[config.mk]
export PLATFORM = ihp-sg13g2
export DESIGN_NAME = condlogic
export DESIGN_NICKNAME = d
export VERILOG_FILES = /design/src/rtl/condlogic_pkg.sv /design/src/rtl/condlogic_condcheck.sv /design/src/rtl/condlogic.sv
export SDC_FILE = /design/constraint.sdc
export NUM_CORES = 1
export LEC_CHECK = 0
export ABC_AREA = 0
export BUFFER_PORTS_ARGS = -buffer_cell sg13g2_buf_2
export CAP_MARGIN = 10
export CELL_PAD_IN_SITES_DETAIL_PLACEMENT = 1
export CELL_PAD_IN_SITES_GLOBAL_PLACEMENT = 1
export CORE_AREA = 18 18 81 84
export DETAILED_ROUTE_END_ITERATION = 16
export DIE_AREA = 0 0 99 102
export GPL_TIMING_DRIVEN = 0
export PLACE_DENSITY_LB_ADDON = 0.1
export SETUP_SLACK_MARGIN = 0.3
export SYNTH_ARGS = -nofsm -noshare
export SYNTH_HDL_FRONTEND = slang
export SYNTH_SLANG_ARGS = --single-unit
[constraint.sdc]
create_clock -name clk -period 2.2 [get_ports clk]
set_input_delay 0 -clock clk [delete_from_list [all_inputs] [get_ports clk]]
set_output_delay 0 -clock clk [all_outputs]
set_load 0.01 [all_outputs]
[src/rtl/condlogic_pkg.sv]
// Shared definitions for the conditional-execution stage: condition codes,
// NZCV bit positions and the meaning of the decoder's FlagW bits.
package condlogic_pkg;

    // ARM condition field encodings (Instr[31:28])
    typedef enum logic [3:0] {
        COND_EQ = 4'b0000,
        COND_NE = 4'b0001,
        COND_CS = 4'b0010,
        COND_CC = 4'b0011,
        COND_MI = 4'b0100,
        COND_PL = 4'b0101,
        COND_VS = 4'b0110,
        COND_VC = 4'b0111,
        COND_HI = 4'b1000,
        COND_LS = 4'b1001,
        COND_GE = 4'b1010,
        COND_LT = 4'b1011,
        COND_GT = 4'b1100,
        COND_LE = 4'b1101,
        COND_AL = 4'b1110,
        COND_NV = 4'b1111
    } cond_e;

    // Bit positions inside the {N,Z,C,V} flag vector
    localparam int N_BIT = 3;
    localparam int Z_BIT = 2;
    localparam int C_BIT = 1;
    localparam int V_BIT = 0;

    // FlagW bits: [1] updates N,Z ; [0] updates C,V
    localparam int FLAGW_NZ = 1;
    localparam int FLAGW_CV = 0;

endpackage

[src/rtl/condlogic_condcheck.sv]
// Purely combinational condition evaluator: condition field + NZCV -> pass/fail.
// Kept free of state so a pipelined core can reuse it unchanged.
module condlogic_condcheck
    import condlogic_pkg::*;
(
    input  logic [3:0] cond,
    input  logic [3:0] flags,
    output logic       cond_ex
);

    logic n;
    logic z;
    logic c;
    logic v;
    logic ge;

    assign n  = flags[N_BIT];
    assign z  = flags[Z_BIT];
    assign c  = flags[C_BIT];
    assign v  = flags[V_BIT];
    assign ge = (n == v);

    // Decode every 4-bit condition; the NV encoding is treated as never
    always_comb begin
        cond_ex = 1'b0;
        case (cond_e'(cond))
            COND_EQ: cond_ex = z;
            COND_NE: cond_ex = ~z;
            COND_CS: cond_ex = c;
            COND_CC: cond_ex = ~c;
            COND_MI: cond_ex = n;
            COND_PL: cond_ex = ~n;
            COND_VS: cond_ex = v;
            COND_VC: cond_ex = ~v;
            COND_HI: cond_ex = c & ~z;
            COND_LS: cond_ex = ~c | z;
            COND_GE: cond_ex = ge;
            COND_LT: cond_ex = ~ge;
            COND_GT: cond_ex = ~z & ge;
            COND_LE: cond_ex = z | ~ge;
            COND_AL: cond_ex = 1'b1;
            COND_NV: cond_ex = 1'b0;
        endcase
    end

endmodule

[src/rtl/condlogic.sv]
// Conditional-execution stage of the multicycle ARM core. Holds the
// architectural NZCV flags, evaluates the instruction condition against
// them and gates the decoder's PC/register/memory write requests.
module condlogic
    import condlogic_pkg::*;
#(
    parameter logic [3:0] FLAG_RESET = 4'b0000,
    parameter bit         DELAY_COND = 1'b1
) (
    input  logic       clk,
    input  logic       reset,
    input  logic [3:0] Cond,
    input  logic [3:0] ALUFlags,
    input  logic [1:0] FlagW,
    input  logic       PCS,
    input  logic       NextPC,
    input  logic       RegW,
    input  logic       MemW,
    output logic       PCWrite,
    output logic       RegWrite,
    output logic       MemWrite,
    output logic [3:0] Flags,
    output logic       CondEx
);

    logic [1:0] nz_q;
    logic [1:0] cv_q;
    logic       cond_ex_p1;
    logic       gate;

    assign Flags = {nz_q, cv_q};

    condlogic_condcheck u_condcheck (
        .cond    (Cond),
        .flags   (Flags),
        .cond_ex (CondEx)
    );

    // Condition result captured at the end of decode, held through exec/mem/wb
    always_ff @(posedge clk) begin
        if (!reset) begin
            cond_ex_p1 <= 1'b0;
        end else begin
            cond_ex_p1 <= CondEx;
        end
    end

    // N,Z half of the flag register; updated only by an instruction that passes
    always_ff @(posedge clk) begin
        if (!reset) begin
            nz_q <= FLAG_RESET[N_BIT:Z_BIT];
        end else if (FlagW[FLAGW_NZ] && CondEx) begin
            nz_q <= ALUFlags[N_BIT:Z_BIT];
        end
    end

    // C,V half of the flag register; updated only by an instruction that passes
    always_ff @(posedge clk) begin
        if (!reset) begin
            cv_q <= FLAG_RESET[C_BIT:V_BIT];
        end else if (FlagW[FLAGW_CV] && CondEx) begin
            cv_q <= ALUFlags[C_BIT:V_BIT];
        end
    end

    // The combinational gate exists only for debug; normal builds use the flop
    assign gate = DELAY_COND ? cond_ex_p1 : CondEx;

    // Reset low suppresses every write, even the unconditional fetch increment
    assign PCWrite  = reset & ((PCS & gate) | NextPC);
    assign RegWrite = reset & RegW & gate;
    assign MemWrite = reset & MemW & gate;

endmodule

==> impl_metrics.ini, run 1 <==
[drt]
wl_metal2_um = 1006
wl_metal4_um = 0
via_count = 381
routed.top_layer = Metal3
wl_metal3_um = 798
drcViolationCount = 0
via_per_inst = 4.823
drtAntennaViolNets = 0
wl_um = 1805
wl_per_cell_um = 22.85
first_pass_iters = 2
first_iter_violations = 15

[yosys]
yosysSeqAreaShare = 0.3480
yosys.area.top_type = dfrbpq_1
synth-compound-area-share = 0.1056
syn_area_um2 = 704.0
synth_comb_area_leader = simple AND/OR/NAND/NOR gates
ys_types = 15
syn_inst = 47
synthTopCellsByArea = dfrbpq_1 (35%), and2_1 (14%), mux2_1 (10%)
yosysTopAreaCellShare = 0.3480
synthMuxAreaShare = 0.1598
synth.yosys.warnings = 1
synthXorXnorAreaFrac = 0.04124
synth-seq-cells = 5
postSynthAreaPerCell_um2 = 14.98
yosys.area_share.simple = 0.3170

[power]
power_leakage_nw = 184.6
power.density_nw_per_um2 = 249.8
vdd_drop_max_v = 0.001550

[finish]
area_growth_pct = 39.43
final_common_cell = buf_2
insertedDiodeCount = 0
drive_gt1_frac = 0.3544
layout_common_cells = buf_2 (26), and2_1 (11), nor2b_1 (5), dfrbpq_1 (5), tiehi (5)
nets = 96

[timing]
fmax_mhz = 819.2
setup_violations = 0
worst_pin_slew_ns = 0.2330
maxSlewViolCount = 0
fin_skew_ns = 0.001113
timing.hold.ws_ns = 0.1112
max_slew_margin = 0.9071
drv_fanout = 0
fin_crit_ns = 1.221
fin_tns_setup_ns = 0
post-route-period-util = 0.5548
rsz0062_at_grt = false
hold_viol = 0

[floorplanning]
die-area_um2 = 10100
initial_utilization = 0.1756
die_y_um = 102
die_w_um = 99
core_area_um2 = 4010
num_tap_cells = 0
rows = 17
io_pins = 24

[critical_path]
crit_chain = xnor2_1 -> a21oi_1 -> o21ai_1 -> a22oi_1 -> mux2_2 -> mux2_1
r2r_slack_ns = 0.98
startpoint_type = register
cp_top_family = multiplexers
timing.rr.start = nz_q[1]
slowest_delay_ns = 0.25
crit_cells = 6
end_kind = register
startpoint = nz_q[1]
crit_required_ns = 2.23
crit_arrival_ns = 1.25
reg2reg_depth = 6
path_buf_inv = 0
r2r-end = cv_q[0]
setup.worst_path.end = cv_q[0]
cp_max_fo = 6
crit_slowest_cell = mux2_2
crit_type = reg2reg

[global_route]
grt_pass1_vias = 450
grt_overflow = 0
grt_max_degree = 9
grt_pass1_wl_um = 2887
grtUsageTotal = 0.02806
grt_antenna_before_repair = 0

[cts]
cts_tree = built
cts_buffer_depth = 2
clk_latency_ns = 0.14
post-cts-setup-buffers = 0
cts_buffers = 3
cts_sinks = 5
cts.root.buffer_cell = buf_2
cts.clk_slew.worst_paths_ns = 0.04
hold_buffers = 0
htreeDepth = 1
cts_resized = 0

[place]
gp_congestion = 0.4701
numPortBuffers = 23
post-dp-hpwl_um = 1504

[job]
maxCapViolCount = 0

[status]
status = completed

[hold_path]
hp-class = in2reg
-- layer usage --
layer / GRT usage / vias up
Metal3: 0.04236 / 0
Metal5: 0 / -
Metal1: - / 222
Metal2: 0.07287 / 159
Metal4: 0 / 0
-- sequential cells by signal, indices dropped and copies added, names as in the netlist --
signal / cells
nz_q: 2
cond_ex_p1: 1
cv_q: 2
-- stage by stage --
stage	setup WS, ns	instances	power [mW]	utilization	area (um2)
after floorplan	1.126	51	0.1688	-	733.0
after global placement	1.002	74	0.1928	0.2348	941.7
after detailed placement	0.9883	75	0.1940	0.2367	948.9
after CTS	0.9718	79	0.2491	0.2448	981.6
after global routing	0.8702	79	0.2619	0.2448	981.6
final	0.9794	79	0.2452	0.2448	981.6
-- synthesized netlist by cell type --
master and count:
buf_1 1, nand2b_1 3, mux2_2 2, xnor2_1 2, nor2b_1 5, a22oi_1 1, dfrbpq_1 5, mux2_1 4
a21oi_1 4, nand3b_1 2, tiehi 1, o21ai_1 3, inv_1 1, and3_1 2, and2_1 11
-- cell type report --
class                   instances  area (um2)
flip-flops and latches          5       244.9
clock inverters                 1       5.443
clock buffers                   3       27.22
repair buffers                 24       215.9
tie cells                       5       36.29
inverters                       1       5.443
plain buffers                   1       7.258
fillers                       320        3028
multi-input cells              39       439.1
-- cell families (layout without fill, tap and decap cells) --
group,count (synthesis),count (layout)
AO/OA/AOI/OAI,8,8
XOR/XNOR,2,2
buffers and inverters,2,30
flip-flops,5,5
multiplexers,6,6
other,1,5
AND/OR/NAND/NOR,23,23
-- worst register-to-register path, stage by stage, from the launching register on --
cell,delay (ns)
dfrbpq_1,0.23
xnor2_1,0.12
a21oi_1,0.10
o21ai_1,0.07
a22oi_1,0.20
mux2_2,0.25
mux2_1,0.14
-- power breakdown --
group,internal (mW),switching (mW)
Sequential,0.132,0.00476
Combinational,0.0326,0.0223
Clock,0.0282,0.0254
Total,0.193,0.0525
-- worst min-delay path by stage --
stage	startpoint	to	slack [ns]	cells after the start
4_1_cts	ALUFlags[2]	nz_q[0]	0.10	3
5_1_grt	ALUFlags[3]	nz_q[1]	0.1	3
3_3_place_gp	NextPC	PCWrite	0.20	4
2_1_floorplan	NextPC	PCWrite	0.08	2
6_report	ALUFlags[2]	nz_q[0]	0.11	3
3_5_place_dp	MemW	MemWrite	0.21	3
Power figures use the tool's default switching activity.
==> inputs of run 2 (changes only) <==
==> constraint.sdc (replaced) <==
create_clock -name clk -period 1 [get_ports clk]
set_input_delay 0 -clock clk [delete_from_list [all_inputs] [get_ports clk]]
set_output_delay 0 -clock clk [all_outputs]
set_load 0.01 [all_outputs]
==> run 2 against run 1 <==
Net effect:
- the flow now finishes with violations (negative setup slack)
- combinational power grew 130%
- clock skew up 0.0029 ns
- wire length rose by 0.22%
- clock power increased by 110%
- critical path type unchanged
- largest power group unchanged
- highest routed layer is now Metal4
==> impl_metrics.ini, run 2 (synthesis results as in run 1) <==
[status]
status = complete, but fails checks
violations = negative setup slack

[floorplanning]
die-area_um2 = 10100
num_tap_cells = 0
die_w_um = 99
initial_utilization = 0.1756
io_pins = 24
die_y_um = 102
core_area_um2 = 4010
rows = 17

[timing]
worst_pin_slew_ns = 0.1821
rsz0062_at_grt = true
hold_viol = 0
timing.hold.ws_ns = 0.1095
fin_skew_ns = 0.003968
post-route-period-util = 1.107
worst_slack_ns = -0.1072
max_slew_margin = 0.9274
drv_fanout = 0
maxSlewViolCount = 0
setup_violations = 6
fin_crit_ns = 1.107
fmax_mhz = 903.1

[critical_path]
cp_max_fo = 6
crit_arrival_ns = 1.13
slowest_delay_ns = 0.24
cp_top_family = multiplexers
path_buf_inv = 0
crit_cells = 6
crit_slowest_cell = mux2_2
startpoint_type = register
crit_required_ns = 1.03
r2r_slack_ns = -0.11
reg2reg_depth = 6
end_kind = register
crit_type = reg2reg
crit_chain = xnor2_1 -> a21oi_2 -> o21ai_1 -> a22oi_1 -> mux2_2 -> mux2_1

[global_route]
grt_overflow = 0
grt_pass1_wl_um = 2923
grtUsageTotal = 0.02826
grt_max_degree = 9
grt_antenna_before_repair = 0
grt_pass1_vias = 456

[cts]
htreeDepth = 1
cts.root.buffer_cell = buf_2
hold_buffers = 0
cts_buffer_depth = 2
cts_tree = built
cts_sinks = 5
cts.clk_slew.worst_paths_ns = 0.04
clk_latency_ns = 0.14
cts_buffers = 3

[finish]
drive_gt1_frac = 0.3690
reg_top3 = cv_q (2), nz_q (2), cond_ex_p1 (1)
nets = 101
stdcell_count = 84
fin_area_um2 = 1027
layout_common_cells = buf_2 (26), and2_1 (11), buf_1 (7), nor2b_1 (5), tiehi (5)
fillers = 319
area_growth_pct = 45.88
insertedDiodeCount = 0
final_common_cell = buf_2

[place]
gp_congestion = 0.4700
post-dp-hpwl_um = 1515
numPortBuffers = 23
dp_cells = 75
placed_area_um2 = 952.6

[drt]
wl_metal2_um = 960
wl_metal3_um = 846
first_pass_iters = 4
routed.top_layer = Metal4
wl_metal4_um = 2
first_iter_violations = 11
via_per_inst = 4.774
drcViolationCount = 0
wl_per_cell_um = 21.54
via_count = 401
drtAntennaViolNets = 0
wl_um = 1809

[power]
power.density_nw_per_um2 = 530.3
vdd_drop_max_v = 0.002755
finalPower_mw = 0.5445
power_leakage_nw = 181.9

[job]
maxCapViolCount = 0

[hold_path]
hp-class = in2reg
whs_path_depth = 3
run 2: cell count changes in the layout (fill, tap and decap cells not counted):
| cell | delta |
|---|---|
| a21oi_1 | -1 |
| a21oi_2 | +1 |
| buf_1 | +5 |
| dfrbpq_1 | -2 |
| dfrbpq_2 | +2 |
run 2: per-stage QoR:
stage                     TNS (ns)    util  setup WS, ns
after floorplan            -0.1783       -      -0.04459
after global routing        -1.383  0.2561       -0.2492
after CTS                  -0.7319  0.2529       -0.1365
after global placement     -0.6691  0.2357       -0.1620
final                      -0.5411  0.2561       -0.1072
after detailed placement   -0.6709  0.2376       -0.1633
run 2: tightest hold or removal path: stages:
cell and delay (ns):
buf_2 0.06, and2_1 0.06, mux2_1 0.10
run 2: cell type report:
cell class                      instances  area, um2  share of cell area
Multi-Input combinational cell         39      444.5              0.4329
Timing Repair Buffer                   29      252.2              0.2456
Sequential cell                         5      248.6              0.2420
Tie cell                                5      36.29             0.03534
Clock buffer                            3      27.22             0.02650
Buffer                                  1      7.258            0.007067
Clock inverter                          1      5.443            0.005300
Inverter                                1      5.443            0.005300
run 2: power by group:
part | internal (mW) | total [mW] | switching, mW
clock | 0.0618 | 0.115 | 0.0526
combinational | 0.0770 | 0.129 | 0.0521
sequential | 0.292 | 0.301 | 0.00929
run 2: repair_timing:
action,in CTS,in global routing
resized for setup,0,1
pin swaps,2,1
endpoints found under the setup margin,6,6
setup buffers,4,1
run 2: routing by layer:
layer   GRT usage  vias up
Metal3    0.04236        2
Metal5          0        -
Metal1          -      230
Metal2    0.07381      169
Metal4          0        0
run 2: path summary, 6_finish.rpt:
check	start	end
hold reg to reg	cv_q[1]	cv_q[1]
setup reg to reg	nz_q[1]	nz_q[1]
hold / removal	ALUFlags[1]	cv_q[1]
setup / recovery	nz_q[1]	nz_q[1]
